Note: the PDK is modified. The flow below ran on ASAP7 with modified .lib files, in which the cells' delays, pin capacitances and power were randomly rescaled. The results are therefore not those of the original ASAP7. The other PDK files (.lef, .gds, wire RC) are unchanged.

==> src/rtl/alu_flags_buffer.sv <==
// alu_flags_buffer
//
// Purpose: registered output stage behind the ALU flag logic. Each ALU result
// is captured together with its operation select and its four status flags
// into a two-entry FIFO. The FIFO is drained over a valid/ready handshake.
// The block also keeps sticky overflow/carry bits and a modulo-256 count of
// delivered entries.
//
// Ports:
//   clk, rst_n              clock, synchronous active-low reset
//   in_valid / in_ready     upstream handshake (in_ready = fewer than 2 held)
//   in_result, in_sel       ALU result (N bits) and operation select (4 bits)
//   in_neg/in_z/in_o/in_ca  status flags as produced by the flag stage
//   out_valid / out_ready   downstream handshake for the head entry
//   out_result, out_sel     head entry fields, driven 0 while out_valid = 0
//   out_flags               head flags packed {Neg, Z, O, Ca}
//   sticky_o, sticky_ca     set by any accepted entry carrying O / Ca
//   sticky_clr              clears both sticky bits (a same-cycle set wins)
//   op_count, count_clr     popped-entry counter and its clear
module alu_flags_buffer #(
  parameter int N = 5
) (
  input  logic         clk,
  input  logic         rst_n,
  input  logic         in_valid,
  output logic         in_ready,
  input  logic [N-1:0] in_result,
  input  logic [3:0]   in_sel,
  input  logic         in_neg,
  input  logic         in_z,
  input  logic         in_o,
  input  logic         in_ca,
  output logic         out_valid,
  input  logic         out_ready,
  output logic [N-1:0] out_result,
  output logic [3:0]   out_sel,
  output logic [3:0]   out_flags,
  output logic         sticky_o,
  output logic         sticky_ca,
  input  logic         sticky_clr,
  output logic [7:0]   op_count,
  input  logic         count_clr
);

  // Entry layout: {result, sel, neg, z, o, ca}
  localparam int EW = N + 8;

  typedef enum logic [1:0] {
    EMPTY = 2'd0,
    ONE   = 2'd1,
    FULL  = 2'd2
  } state_t;

  state_t          r_state;
  state_t          w_nextState;
  logic [EW-1:0]   r_head;
  logic [EW-1:0]   r_tail;
  logic [EW-1:0]   w_nextHead;
  logic [EW-1:0]   w_nextTail;
  logic [EW-1:0]   w_inEntry;
  logic            w_push;
  logic            w_pop;
  logic            r_stickyO;
  logic            r_stickyCa;
  logic [7:0]      r_opCount;

  // Handshake status depends only on the registered state, so no path
  // exists from out_ready to in_ready.
  assign in_ready  = (r_state != FULL);
  assign out_valid = (r_state != EMPTY);

  assign w_push    = in_valid & in_ready;
  assign w_pop     = out_valid & out_ready;
  assign w_inEntry = {in_result, in_sel, in_neg, in_z, in_o, in_ca};

  // Shift-pair storage: r_head is always the oldest entry. On a pop from
  // FULL the tail moves into the head; on push+pop in ONE the new entry
  // goes straight into the head.
  always_comb begin
    w_nextState = r_state;
    w_nextHead  = r_head;
    w_nextTail  = r_tail;
    case (r_state)
      EMPTY: begin
        if (w_push) begin
          w_nextState = ONE;
          w_nextHead  = w_inEntry;
        end
      end
      ONE: begin
        if (w_push && w_pop) begin
          w_nextHead = w_inEntry;
        end else if (w_push) begin
          w_nextState = FULL;
          w_nextTail  = w_inEntry;
        end else if (w_pop) begin
          w_nextState = EMPTY;
        end
      end
      FULL: begin
        if (w_pop) begin
          w_nextState = ONE;
          w_nextHead  = r_tail;
        end
      end
      default: begin
        w_nextState = EMPTY;
      end
    endcase
  end

  // State and entry registers.
  always_ff @(posedge clk) begin
    if (!rst_n) begin
      r_state <= EMPTY;
      r_head  <= '0;
      r_tail  <= '0;
    end else begin
      r_state <= w_nextState;
      r_head  <= w_nextHead;
      r_tail  <= w_nextTail;
    end
  end

  // Sticky bits: a set from an accepted entry overrides a same-cycle clear.
  always_ff @(posedge clk) begin
    if (!rst_n) begin
      r_stickyO  <= 1'b0;
      r_stickyCa <= 1'b0;
    end else begin
      r_stickyO  <= (w_push & in_o)  | (r_stickyO  & ~sticky_clr);
      r_stickyCa <= (w_push & in_ca) | (r_stickyCa & ~sticky_clr);
    end
  end

  // Pop counter: clear dominates a same-cycle pop; wraps naturally at 256.
  always_ff @(posedge clk) begin
    if (!rst_n) begin
      r_opCount <= 8'd0;
    end else if (count_clr) begin
      r_opCount <= 8'd0;
    end else if (w_pop) begin
      r_opCount <= r_opCount + 8'd1;
    end
  end

  assign out_result = out_valid ? r_head[EW-1 -: N] : '0;
  assign out_sel    = out_valid ? r_head[7:4]       : 4'd0;
  assign out_flags  = out_valid ? r_head[3:0]       : 4'd0;
  assign sticky_o   = r_stickyO;
  assign sticky_ca  = r_stickyCa;
  assign op_count   = r_opCount;

endmodule

==> config.mk <==
export PLATFORM = asap7
export DESIGN_NAME = alu_flags_buffer
export DESIGN_NICKNAME = d
export VERILOG_FILES = /design/src/rtl/alu_flags_buffer.sv
export SDC_FILE = /design/constraint.sdc
export NUM_CORES = 1
export LEC_CHECK = 0
export ABC_AREA = 1
export BC_NLDM_LIB_FILES = /design/modified/asap7sc7p5t_AO_RVT_FF_nldm_211120.lib /design/modified/asap7sc7p5t_INVBUF_RVT_FF_nldm_220122.lib /design/modified/asap7sc7p5t_OA_RVT_FF_nldm_211120.lib /design/modified/asap7sc7p5t_SIMPLE_RVT_FF_nldm_211120.lib /design/modified/asap7sc7p5t_SEQ_RVT_FF_nldm_220123.lib
export BUFFER_PORTS_ARGS = -buffer_cell BUFx2_ASAP7_75t_R
export CORE_MARGIN = 1
export CORE_UTILIZATION = 40
export CORNER = BC
export DETAILED_ROUTE_END_ITERATION = 8
export PLACE_DENSITY = 0.7
export SLEW_MARGIN = 20
export SYNTH_ARGS = -nofsm -noshare
export SYNTH_HDL_FRONTEND = slang
export SYNTH_SLANG_ARGS = --single-unit
==> constraint.sdc <==
# times in ps, capacitances in fF
create_clock -name clk -period 320 [get_ports clk]
set_input_delay 64 -clock clk [delete_from_list [all_inputs] [get_ports clk]]
set_output_delay 64 -clock clk [all_outputs]
set_load 2 [all_outputs]
==> asap7_excerpts/config.mk <==
# Excerpt of asap7/config.mk
# The design's config.mk overrides what is set with ?=.
export DONT_USE_CELLS          = *x1p*_ASAP7* *xp*_ASAP7*
export DONT_USE_CELLS          += SDF* ICG*
export IO_PLACER_H             ?= M4
export IO_PLACER_V             ?= M5
export MIN_ROUTING_LAYER       ?= M2
export MIN_CLK_ROUTING_LAYER   ?= M4
export MAX_ROUTING_LAYER       ?= M7
==> asap7_excerpts/tech.lef <==
# Excerpt of asap7/lef/asap7_tech_1x_201209.lef
LAYER M2
  TYPE ROUTING ;
  DIRECTION HORIZONTAL ;
  WIDTH 0.018 ;
  PITCH 0.045 0.036 ;
END M2
LAYER M3
  TYPE ROUTING ;
  DIRECTION VERTICAL ;
  PITCH 0.036 ;
  WIDTH 0.018 ;
END M3
LAYER M4
  TYPE ROUTING ;
  DIRECTION HORIZONTAL ;
  PITCH 0.048 ;
  WIDTH 0.024 ;
END M4
LAYER M5
  TYPE ROUTING ;
  DIRECTION VERTICAL ;
  PITCH 0.048 ;
  WIDTH 0.024 ;
END M5
LAYER M6
  TYPE ROUTING ;
  DIRECTION HORIZONTAL ;
  PITCH 0.064 ;
  WIDTH 0.032 ;
END M6
LAYER M7
  TYPE ROUTING ;
  DIRECTION VERTICAL ;
  PITCH 0.064 ;
  WIDTH 0.032 ;
  TYPE ROUTING ;
  DIRECTION VERTICAL ;
END M7
# Excerpt of asap7/lef/asap7sc7p5t_28_R_1x_220121a.lef
SITE asap7sc7p5t
  CLASS CORE ;
  SIZE 0.054 BY 0.270 ;
END asap7sc7p5t
==> asap7_excerpts/setRC.tcl <==
# Excerpt of asap7/setRC.tcl
# kohm/um and fF/um, for estimates until the routed wires are extracted.
set_layer_rc -layer M2 -resistance 4.62311E-02 -capacitance 1.84542E-01
set_layer_rc -layer M3 -resistance 3.63251E-02 -capacitance 1.53955E-01
set_layer_rc -layer M4 -resistance 2.03083E-02 -capacitance 1.89434E-01
set_layer_rc -layer M5 -resistance 1.93005E-02 -capacitance 1.71593E-01
set_layer_rc -layer M6 -resistance 1.18619E-02 -capacitance 1.76146E-01
set_layer_rc -layer M7 -resistance 1.25311E-02 -capacitance 1.47030E-01
set_wire_rc -signal -resistance 3.23151E-02 -capacitance 1.73323E-01
set_wire_rc -clock -resistance 5.13971E-02 -capacitance 1.44549E-01
==> asap7_excerpts/modified/cells.lib <==
/* modified .lib: these are not the original PDK's values */
/* Excerpt of the modified library that the flow read. It holds, for a selection of cell families,
   the type with the most instances after synthesis (run 1). It also covers part of the worst setup
   path after layout (run 1). Delay tables are given for some arcs of that path, cut to the rows and
   columns near its slews and loads. Further tables are examples, with their first few index points
   only. Units and nominal conditions, the same in each file, are given once. Other cells,
   attributes and tables are omitted. */
/* /design/modified/asap7sc7p5t_AO_RVT_FF_nldm_211120.lib (modified) */
library (asap7sc7p5t_AO_RVT_FF_nldm_211120) {
  delay_model : table_lookup;
  capacitive_load_unit (1,ff);
  leakage_power_unit : "1pW";
  time_unit : "1ps";
  voltage_unit : "1V";
  nom_voltage : 0.77;
  lu_table_template (delay_template_7x7_x1) {
    variable_1 : input_net_transition;
    variable_2 : total_output_net_capacitance;
  }
  cell (AOI21x1_ASAP7_75t_R) {
    area : 0.11664;
    leakage_power () {
      value : 105.838;
    }
    pin (Y) {
      direction : output;
      function : "(!A1 * !B) + (!A2 * !B)";
      timing () {
        related_pin : "A1";
        timing_sense : negative_unate;
        timing_type : combinational;
        cell_rise (delay_template_7x7_x1) {
          index_1 ("5, 10, 20");
          index_2 ("0.36, 0.72");
          values ( \
            "8.59412, 10.0863", \
            "9.94802, 11.6069", \
            "11.8004, 13.7105" \
          );
        }
      }
    }
    pin (A1) {
      direction : input;
      capacitance : 0.855455;
    }
    pin (A2) {
      direction : input;
      capacitance : 0.751941;
    }
    pin (B) {
      direction : input;
      capacitance : 0.856718;
    }
  }
}
/* /design/modified/asap7sc7p5t_INVBUF_RVT_FF_nldm_220122.lib (modified) */
library (asap7sc7p5t_INVBUF_RVT_FF_nldm_211120) {
  lu_table_template (delay_template_7x7_x1) {
    variable_1 : input_net_transition;
    variable_2 : total_output_net_capacitance;
  }
  cell (BUFx2_ASAP7_75t_R) {
    area : 0.0729;
    leakage_power () {
      value : 118.291;
    }
    pin (Y) {
      direction : output;
      function : "A";
    }
    pin (A) {
      direction : input;
      capacitance : 0.519338;
    }
  }
  cell (BUFx6f_ASAP7_75t_R) {
    area : 0.1458;
    pin (Y) {
      direction : output;
      function : "A";
      timing () {
        related_pin : "A";
        timing_sense : positive_unate;
        timing_type : combinational;
        cell_rise (delay_template_7x7_x1) {
          index_1 ("5, 10, 20, 40");
          index_2 ("2.88, 5.76, 11.52");
          values ( \
            "22.8064, 26.2717, 32.2642", \
            "26.0206, 29.4684, 35.4089", \
            "31.1924, 34.6802, 40.6464", \
            "38.2777, 41.8632, 47.979" \
          );
        }
      }
    }
    pin (A) {
      direction : input;
      capacitance : 1.19984;
    }
  }
  cell (INVx1_ASAP7_75t_R) {
    area : 0.04374;
    leakage_power () {
      value : 31.6377;
    }
    pin (Y) {
      direction : output;
      function : "!A";
      timing () {
        related_pin : "A";
        timing_sense : negative_unate;
        timing_type : combinational;
        cell_rise (delay_template_7x7_x1) {
          index_1 ("5, 10, 20");
          index_2 ("0.72, 1.44");
          values ( \
            "7.82505, 10.8004", \
            "10.0519, 13.3341", \
            "13.2032, 17.563" \
          );
        }
      }
    }
    pin (A) {
      direction : input;
      capacitance : 0.533298;
    }
  }
}
/* /design/modified/asap7sc7p5t_OA_RVT_FF_nldm_211120.lib (modified) */
library (asap7sc7p5t_OA_RVT_FF_nldm_211120) {
  lu_table_template (delay_template_7x7_x1) {
    variable_1 : input_net_transition;
    variable_2 : total_output_net_capacitance;
  }
  power_lut_template (power_template_7x7_x1) {
    variable_1 : input_transition_time;
    variable_2 : total_output_net_capacitance;
  }
  cell (OA21x2_ASAP7_75t_R) {
    area : 0.10206;
    leakage_power () {
      value : 93.5305;
    }
    pin (Y) {
      direction : output;
      function : "(A1 * B) + (A2 * B)";
      timing () {
        related_pin : "A1";
        timing_sense : positive_unate;
        timing_type : combinational;
        cell_rise (delay_template_7x7_x1) {
          index_1 ("5, 10");
          index_2 ("1.44, 2.88, 5.76");
          values ( \
            "19.5673, 22.7333, 28.1563", \
            "21.3957, 24.5624, 29.9812" \
          );
        }
      }
      internal_power () {
        related_pin : "B";
        when : "(!A1 * A2)";
        rise_power (power_template_7x7_x1) {
          index_1 ("5, 10");
          index_2 ("1.44, 2.88, 5.76");
          values ( \
            "0.283008, 0.296105, 0.3107", \
            "0.275318, 0.287546, 0.302916" \
          );
        }
      }
    }
    pin (A1) {
      direction : input;
      capacitance : 0.587439;
    }
    pin (A2) {
      direction : input;
      capacitance : 0.616065;
    }
    pin (B) {
      direction : input;
      capacitance : 0.604505;
    }
  }
}
/* /design/modified/asap7sc7p5t_SIMPLE_RVT_FF_nldm_211120.lib (modified) */
library (asap7sc7p5t_SIMPLE_RVT_FF_nldm_250407) {
  lu_table_template (delay_template_7x7) {
    variable_1 : input_net_transition;
    variable_2 : total_output_net_capacitance;
  }
  power_lut_template (power_template_7x7) {
    variable_1 : input_transition_time;
    variable_2 : total_output_net_capacitance;
  }
  cell (AND2x2_ASAP7_75t_R) {
    area : 0.08748;
    cell_leakage_power : 69.456;
    leakage_power () {
      value : 69.456;
    }
    pin (Y) {
      direction : output;
      function : "(A * B)";
      timing () {
        related_pin : "A";
        timing_sense : positive_unate;
        timing_type : combinational;
        cell_rise (delay_template_7x7) {
          index_1 ("10, 20, 40");
          index_2 ("1.44, 2.88, 5.76");
          values ( \
            "23.9266, 27.7635, 34.3799", \
            "26.5984, 30.4557, 37.0916", \
            "30.4412, 34.3747, 41.1284" \
          );
        }
      }
    }
    pin (A) {
      direction : input;
      capacitance : 0.429801;
    }
    pin (B) {
      direction : input;
      capacitance : 0.438528;
    }
  }
  cell (NAND2x1_ASAP7_75t_R) {
    area : 0.08748;
    cell_leakage_power : 100.041;
    leakage_power () {
      value : 100.041;
    }
    pin (Y) {
      direction : output;
      function : "(!A) + (!B)";
      internal_power () {
        related_pin : "B";
        rise_power (power_template_7x7) {
          index_1 ("5, 10, 20");
          index_2 ("0.72, 1.44, 2.88");
          values ( \
            "0.388488, 0.424743, 0.457916", \
            "0.354324, 0.385779, 0.422366", \
            "0.342246, 0.361063, 0.386309" \
          );
        }
      }
    }
    pin (A) {
      direction : input;
      capacitance : 1.00345;
    }
    pin (B) {
      direction : input;
      capacitance : 1.00491;
    }
  }
  cell (NAND2x2_ASAP7_75t_R) {
    area : 0.1458;
    pin (Y) {
      direction : output;
      function : "(!A) + (!B)";
      timing () {
        related_pin : "B";
        timing_sense : negative_unate;
        timing_type : combinational;
        cell_rise (delay_template_7x7) {
          index_1 ("20, 40");
          index_2 ("1.44, 2.88, 5.76");
          values ( \
            "14.4418, 18.41, 24.7336", \
            "19.1284, 24.2863, 32.5866" \
          );
        }
      }
    }
    pin (A) {
      direction : input;
      capacitance : 1.95215;
    }
    pin (B) {
      direction : input;
      capacitance : 2.06624;
    }
  }
  cell (NOR2x1_ASAP7_75t_R) {
    area : 0.08748;
    cell_leakage_power : 38.0745;
    leakage_power () {
      value : 38.0745;
    }
    pin (Y) {
      direction : output;
      function : "(!A * !B)";
      timing () {
        related_pin : "A";
        timing_sense : negative_unate;
        timing_type : combinational;
        cell_rise (delay_template_7x7) {
          index_1 ("5, 10, 20");
          index_2 ("0.72, 1.44, 2.88");
          values ( \
            "12.9051, 16.4981, 23.5256", \
            "15.2232, 18.9308, 25.9934", \
            "18.2095, 22.6301, 30.4778" \
          );
        }
      }
    }
    pin (A) {
      direction : input;
      capacitance : 1.03497;
    }
    pin (B) {
      direction : input;
      capacitance : 1.04898;
    }
  }
  cell (OR2x2_ASAP7_75t_R) {
    area : 0.08748;
    cell_leakage_power : 98.2551;
    leakage_power () {
      value : 98.2551;
    }
    pin (Y) {
      direction : output;
      function : "(A) + (B)";
      timing () {
        related_pin : "A";
        timing_sense : positive_unate;
        timing_type : combinational;
        cell_rise (delay_template_7x7) {
          index_1 ("5, 10, 20");
          index_2 ("1.44, 2.88");
          values ( \
            "23.4253, 27.288", \
            "25.9848, 29.8375", \
            "30.8089, 34.6614" \
          );
        }
      }
    }
    pin (A) {
      direction : input;
      capacitance : 0.413366;
    }
    pin (B) {
      direction : input;
      capacitance : 0.41187;
    }
  }
}
/* /design/modified/asap7sc7p5t_SEQ_RVT_FF_nldm_220123.lib (modified) */
library (asap7sc7p5t_SEQ_RVT_FF_nldm_220123) {
  lu_table_template (delay_template_7x7) {
    variable_1 : input_net_transition;
    variable_2 : total_output_net_capacitance;
  }
  power_lut_template (passive_power_template_7x1) {
    variable_1 : input_transition_time;
  }
  cell (DFFHQNx1_ASAP7_75t_R) {
    area : 0.2916;
    leakage_power () {
      value : 198.921;
    }
    pin (QN) {
      direction : output;
      function : "IQN";
    }
    pin (CLK) {
      direction : input;
      capacitance : 0.50635;
      internal_power () {
        when : "(!D * !QN)";
        fall_power (passive_power_template_7x1) {
          index_1 ("5, 10");
          values ( \
            "0.664244, 0.658882" \
          );
        }
      }
    }
    pin (D) {
      direction : input;
      capacitance : 0.602709;
    }
    ff (IQN,IQNN) {
      clocked_on : "CLK";
      next_state : "!D";
    }
  }
  cell (DFFHQNx2_ASAP7_75t_R) {
    area : 0.30618;
    pin (QN) {
      direction : output;
      function : "IQN";
      timing () {
        related_pin : "CLK";
        timing_sense : non_unate;
        timing_type : rising_edge;
        cell_fall (delay_template_7x7) {
          index_1 ("40, 80");
          index_2 ("2.88, 5.76");
          values ( \
            "57.445, 64.6161", \
            "63.1379, 70.3194" \
          );
        }
      }
    }
    pin (CLK) {
      direction : input;
      capacitance : 0.5063;
    }
    pin (D) {
      direction : input;
      capacitance : 0.602906;
    }
    ff (IQN,IQNN) {
      clocked_on : "CLK";
      next_state : "!D";
    }
  }
}
(results with the modified .lib)
# --- Cells and area after synthesis (run 1), for the excerpt's cell types ---
synth_cell_usage:
  columns: ["cell_type", "n", "area_um2"]
  rows:
  - ["DFFHQNx1", 38, 11.081]
  - ["NAND2x1", 37, 3.237]
  - ["INVx1", 31, 1.356]
  - ["OA21x2", 29, 2.960]
  - ["AOI21x1", 16, 1.866]
  - ["AND2x2", 16, 1.400]
  - ["BUFx2", 8, 0.583]
  - ["NOR2x1", 7, 0.612]
  - ["OR2x2", 2, 0.175]
  - ["NAND2x2", 1, 0.146]
  - ["other types (10)", 34, 3.776]
  - ["total", 219, 27.192]

# --- Cell delays on the worst setup path of the routed design (run 1) ---
# With extracted wires. A load is pins plus wire; the timer also models wire resistance, so a delay can differ from the table's value at that load.
layout_launch:
  path_type: "reg2out"
  launch_clk_at_ps: 81.9
layout_arcs:
  columns: ["cell_type", "pins", "edge_in_out", "input_wire_delay_ps", "input_slew_ps", "load_cap_fF", "cell_delay_ps", "out_arrival_ps"]
  rows:
  - ["DFFHQNx2", "CLK -> QN", "rise -> fall", 0.0, 50.1, 4.30, 62.2, 144.1]
  - ["NAND2x2", "B -> Y", "fall -> rise", 0.6, 28.5, 2.58, 19.9, 164.6]
  - ["BUFx6f", "A -> Y", "rise -> rise", 0.2, 22.7, 5.68, 35.2, 199.9]
  - ["AND2x2", "A -> Y", "rise -> rise", 1.2, 19.9, 1.36, 26.3, 227.5]
  - ["BUFx6f", "A -> Y", "rise -> rise", 0.1, 12.7, 2.11, 26.5, 254.1]
layout_path_end:
  arrival_time_ps: 254.3
  t_required_ps: 256.0
  setup_slack_ps: 1.7

(results with the modified .lib)
==> flow_summary.json, run 1 <==
{
  "initial_utilization_pct": 40.9,
  "m3_length_um": 208,
  "max_freq_mhz": 3140,
  "post-route-period-util_pct": 99.5,
  "final_antenna_net_count": 0,
  "ctsHtreeMaxLevel": 2,
  "finalMaxSlewViolations": 0,
  "drcViolationCount": 0,
  "grt_overflow": 0,
  "insertedDiodeCount": 0,
  "worst-endpoint-required_ps": 256,
  "first_global_vias": 1676,
  "mostFrequentLayoutCell": "DFFHQNx1_ASAP7_75t_R",
  "timing.critical_path.arrival_ps": 254,
  "critical_path_class": "reg -> out",
  "synthesized_area_per_cell_um2": 0.124,
  "ir_worst_vdd_mv": 2.39,
  "synthesis.nets": 238,
  "global_route_wire_length_before_repair_um": 722,
  "final_core_util_pct": 51.6,
  "drt_iter0_markers": 23,
  "ios": 44,
  "placement.cell_area_um2": 31.8,
  "floorplan.die.height_um": 10.2,
  "static_leakage_nw": 26.0,
  "io_buffers": 43,
  "netlist_area_um2": 27.2,
  "synth_warn": 1,
  "synthToLayoutAreaGrowth_pct": 26.2,
  "r2r_setup_slack_ps": 34,
  "worst_skew_pair.late_latency_ps": 82,
  "final_cell_area_um2": 34.3,
  "m2_length_um": 196,
  "yosysTopAreaCell": "DFFHQNx1_ASAP7_75t_R",
  "netlist-cell-type-count": 20,
  "skew_ps": 6.56,
  "floorplan.die_area_um2": 105,
  "via_count": 1861,
  "gp_congestion": 0.513,
  "run_status": "complete, no violations",
  "cts_root_buf": "BUFx2_ASAP7_75t_R",
  "hp-class": "in -> reg",
  "ys_top_cells_by_area": "DFFHQNx1_ASAP7_75t_R (41%), NAND2x1_ASAP7_75t_R (12%), OA21x2_ASAP7_75t_R (11%), AOI21x1_ASAP7_75t_R (6.9%), OA211x2_ASAP7_75t_R (6.4%)",
  "reg2regPathDepth": 8,
  "slew_of_the_pin_with_the_lowest_slew_margin_ps": 120,
  "cts_num_sinks": 38,
  "layout.cells.most_common_list": "DFFHQNx1_ASAP7_75t_R (36), NAND2x1_ASAP7_75t_R (35), BUFx2_ASAP7_75t_R (34)",
  "wl_per_cell_um": 1.39,
  "finalCriticalPeriod_ps": 318,
  "count_of_final_hold_check_violations": 0,
  "sequential_area_share_after_synthesis_pct": 40.8,
  "m4_wirelength_um": 29,
  "fin_nets": 289,
  "area.sequential_um2": 11.1,
  "post_synth_inst_count": 219,
  "endpoint_kind": "primary output",
  "critPathMaxFanout": 7,
  "power_per_cell_area_nw_per_um2": 10200,
  "hpwl_detailed_um": 340,
  "track_usage_pct": 5.48,
  "cts_buffers": 5,
  "synth-seq-cells": 38,
  "worstHoldPathCells": 2,
  "final-setup-viol-count": 0,
  "relSlewSlack_pct": 62.4,
  "num-fill-cells": 356,
  "clockBufferDepth": 2,
  "unrepaired_setup_endpoints_after_global_routing": "true",
  "drive_gt1_share_pct": 49.3,
  "drt-total-wl_um": 458,
  "max-cap-violations": 0,
  "pin_count_of_the_biggest_net_entering_global_routing": 28,
  "core_area_um2": 66.5,
  "routed_via_density": 5.64,
  "worst_setup_hold_path_clk_slew_ps": 51,
  "first_pass_iters": 3,
  "fp.dieW_um": 10.2,
  "multi_input_comb_area_um2": 14.1,
  "startpoint_type": "flop",
  "std_cell_rows": 30,
  "yosys.area.top_type_share_pct": 40.8,
  "tritoncts": "done"
}
-- flip-flops by register name, summed over array words and instances (netlist names) --
signal     cells
r_head        13
op_count       8
r_tail        13
sticky_o       1
sticky_ca      1
r_state        2
-- through the flow --
stage                     hold WS, ps  setup TNS (ps)  power [mW]  worst slack [ps]  cells
after floorplan                  39.6               0       0.238              72.0    219
after global placement           40.6               0       0.255              54.4    317
after detailed placement         41.3               0       0.255              53.2    317
after CTS                        13.5               0       0.341             0.556    324
after global routing             8.29            -123       0.362             -10.8    330
final                            15.6               0       0.351              1.71    330
-- power breakdown --
part           internal, mW  switching [mW]  total [mW]
clock network        0.0314          0.0573      0.0888
logic                0.0511          0.0329      0.0839
registers             0.175         0.00357       0.178
-- synth_stat cells --
master	instances
BUFx3_ASAP7_75t_R	2
NOR2x2_ASAP7_75t_R	2
AOI22x1_ASAP7_75t_R	1
OA21x2_ASAP7_75t_R	29
DFFHQNx1_ASAP7_75t_R	38
OAI21x1_ASAP7_75t_R	5
AOI21x1_ASAP7_75t_R	16
NAND2x1_ASAP7_75t_R	37
NAND2x2_ASAP7_75t_R	1
BUFx2_ASAP7_75t_R	8
AO21x1_ASAP7_75t_R	1
AND3x1_ASAP7_75t_R	2
OR2x2_ASAP7_75t_R	2
AO32x1_ASAP7_75t_R	2
INVx2_ASAP7_75t_R	3
NAND3x1_ASAP7_75t_R	1
NOR2x1_ASAP7_75t_R	7
AND2x2_ASAP7_75t_R	16
OA211x2_ASAP7_75t_R	15
INVx1_ASAP7_75t_R	31
-- cell type report --
class,instances,area share [%]
Clock buffer,5,1.06
Clock inverter,2,0.425
Inverter,34,4.46
Multi-Input combinational cell,137,41.1
Sequential cell,38,32.4
Tap cell,60,5.10
Timing Repair Buffer,54,15.4
-- worst paths after layout --
check,start,to
worst max register to register,r_state[1],r_head[3]
worst min-delay path,in_neg,r_tail[3]
worst min register to register,op_count[6],op_count[6]
worst max-delay path,r_state[1],out_sel[2]
-- per-layer routing --
metal | global-route usage, % | up-vias | share of wire, %
M2 | 12.6 | 944 | 43
M1 | - | 805 | -
M7 | 0 | - | 0
M3 | 9.38 | 79 | 45
M6 | 0 | 0 | 0
M5 | 2.84 | 0 | 5.0
M4 | 2.20 | 33 | 6.3
-- repair_timing --
action,4_1_cts,5_1_grt
resized for setup,2,43
setup endpoints to repair,14,14
gates cloned,0,0
pin swaps,1,1
setup buffers,0,6
hold buffers,0,0
-- cells by family (layout without fill, tap and decap cells) --
kind of cell / after synthesis / count (layout) / share of synthesized area, %
DFF: 38 / 38 / 40.8
buffers and inverters: 44 / 95 / 8.42
AOI/OAI and AO/OA: 69 / 69 / 28.0
and+or+nand+nor: 68 / 68 / 22.8
-- worst max-delay path, cell delays in order, from the launching register on --
cell                  delay [ps]
DFFHQNx2_ASAP7_75t_R          62
NAND2x2_ASAP7_75t_R           20
BUFx6f_ASAP7_75t_R            35
AND2x2_ASAP7_75t_R            26
BUFx6f_ASAP7_75t_R            26
Note: power is estimated with default switching activity, not from simulation.
==> run 2: changes to the inputs <==
- CORE_UTILIZATION: 40 -> 55
- PLACE_DENSITY: 0.7 -> 0.88
(results with the modified .lib)
==> flow_summary.json, run 2 (synthesis results as in run 1) <==
{
  "placed_cells_incl_taps": 307,
  "postCtsHoldBufs": 0,
  "skew_ps": 6.91,
  "global_route.peak_usage_layer": "M2",
  "relSlewSlack_pct": 62.3,
  "slew_of_the_pin_with_the_lowest_slew_margin_ps": 121,
  "wl_per_cell_um": 1.47,
  "hp-class": "in -> reg",
  "total_power_mw": 0.348,
  "count_of_final_hold_check_violations": 0,
  "r2r_setup_slack_ps": 43,
  "finalMaxSlewViolations": 0,
  "max_stage_delay_ps": 67,
  "critPathMaxFanout": 5,
  "grt_overflow": 0,
  "drcViolationCount": 0,
  "postLayoutSetupSlackWorst_ps": 11.8,
  "critical-path-top-delay-family": "flip-flops",
  "timing.critical_path.arrival_ps": 244,
  "clockPowerShare_pct": 26.9,
  "fp.dieW_um": 9.03,
  "cts_root_buf": "BUFx2_ASAP7_75t_R",
  "first_global_vias": 1805,
  "mostFrequentLayoutCell": "BUFx2_ASAP7_75t_R",
  "io_buffers": 43,
  "run_status": "complete, no violations",
  "m3_length_um": 210,
  "drt-total-wl_um": 468,
  "internal_pwr_total_mw": 0.254,
  "timing.critical_path.buf_inv": 2,
  "cts_buffers": 5,
  "drive_gt1_share_pct": 48.7,
  "max_freq_mhz": 3250,
  "r2r_path_end": "r_head[5]",
  "final-setup-viol-count": 0,
  "m4_track_demand_over_resource_pct": 3.49,
  "std_cell_rows": 25,
  "ctsHtreeMaxLevel": 2,
  "startpoint_type": "flop",
  "initial_utilization_pct": 57.8,
  "worst-endpoint-required_ps": 256,
  "critical_path_class": "reg -> out",
  "worstHoldPathCells": 2,
  "gp_congestion": 0.493,
  "crit_chain": "INVx2 > NAND2x1 > BUFx3",
  "post-place-ws_ps": 50.9,
  "static_leakage_nw": 23.2,
  "track_usage_pct": 7.34,
  "core_area_um2": 47.0,
  "min_delay_src": "in_sel[1]",
  "power_per_cell_area_nw_per_um2": 10600,
  "hpwl_detailed_um": 340,
  "ios": 44,
  "floorplan.die.height_um": 9.03,
  "worst_skew_pair.late_latency_ps": 83,
  "layout.cells.non_filler": 319,
  "global_route_wire_length_before_repair_um": 748,
  "finalCriticalPeriod_ps": 308,
  "ir_worst_vdd_mv": 2.14,
  "tritoncts": "done",
  "pin_count_of_the_biggest_net_entering_global_routing": 28,
  "worst_setup_hold_path_clk_slew_ps": 53,
  "critical_path.slowest_cell": "DFFHQNx2_ASAP7_75t_R",
  "p_sw_mw": 0.0935,
  "synthToLayoutAreaGrowth_pct": 20.2,
  "layout.cells.most_common_list": "BUFx2_ASAP7_75t_R (42), NAND2x1_ASAP7_75t_R (36), DFFHQNx1_ASAP7_75t_R (36)",
  "fin_nets": 287,
  "endpoint_kind": "primary output",
  "first_pass_iters": 2,
  "max-cap-violations": 0,
  "clockBufferDepth": 2,
  "m2_length_um": 180,
  "power.combinational.fraction_pct": 21.7,
  "post-route-period-util_pct": 96.3,
  "power.switching_fraction_pct": 26.9,
  "floorplan.die_area_um2": 81.6,
  "fin_setup_tns_ps": 0,
  "reg2regPathDepth": 7,
  "holdPathEnd": "r_tail[5]",
  "groute.layer.m2.usage_pct": 16.1,
  "routed_via_density": 6.10,
  "cts_num_sinks": 38,
  "drt_iter0_markers": 50,
  "worstReg2RegStart": "r_state[1]",
  "final_antenna_net_count": 0,
  "insertedDiodeCount": 0,
  "groute.layer.m3.usage_pct": 13.1,
  "m4_wirelength_um": 50,
  "sequentialPowerShare_pct": 51.4,
  "via_count": 1947
}
## run 2: changes by cell type in the layout (fill, tap and decap cells not counted)
cell                 previous run  this run
AND2x2_ASAP7_75t_R             13        16
AND2x4_ASAP7_75t_R              3         0
BUFx2_ASAP7_75t_R              34        42
BUFx3_ASAP7_75t_R               8        14
BUFx6f_ASAP7_75t_R             17         1
INVx2_ASAP7_75t_R               3         4
INVx3_ASAP7_75t_R               2         1
NAND2x1_ASAP7_75t_R            35        36
## run 2: final cells by class
class                   instances  area [um^2]
well taps                      50         1.46
flip-flops and latches         38         11.1
fillers                       250         14.3
clock buffers                   6        0.437
clock inverters                 2        0.131
inverters                      34         1.53
repair buffers                 51         3.99
multi-input cells             138         14.0
## run 2: per-layer routing
metal,vias to the layer above,share of wire (%)
M1,803,-
M2,1001,38
M3,114,45
M4,29,11
M5,0,5.8
M6,0,0
M7,-,0
## run 2: worst max path at each step
stage               slack (ps)          to  cells past startpoint  startpoint
floorplan                   72  r_head[10]                      5  r_state[0]
global placement            53   r_tail[3]                      5   out_ready
detailed placement          51  r_tail[12]                      5   out_ready
CTS                        0.2  out_sel[2]                      3  r_state[0]
global route              -0.8  out_sel[3]                      3  r_state[0]
finish                      12    in_ready                      3  r_state[1]
## run 2: per-stage QoR
stage | area, um^2 | hold WS, ps | util [%]
floorplan | 27.2 | 39.6 | -
global placement | 31.5 | 41.1 | 67.0
detailed placement | 31.5 | 41.5 | 67.0
CTS | 32.2 | 13.1 | 68.4
global route | 32.7 | 9.23 | 69.5
finish | 32.7 | 14.4 | 69.5
## run 2: power by group through the flow
stage | combinational [mW] | clock (mW) | sequential, mW
5_1_grt | 0.0789 | 0.0992 | 0.180
6_report | 0.0755 | 0.0934 | 0.179
4_1_cts | 0.0726 | 0.0947 | 0.179
3_3_place_gp | 0.0718 | 0 | 0.183
2_1_floorplan | 0.0552 | 0 | 0.183
3_5_place_dp | 0.0723 | 0 | 0.183
## run 2: what timing repair did
item | in CTS | in global routing
gates cloned | 0 | 1
pin swaps | 1 | 0
endpoints found under the setup margin | 14 | 13
setup buffers | 0 | 3
gates resized for setup | 2 | 9
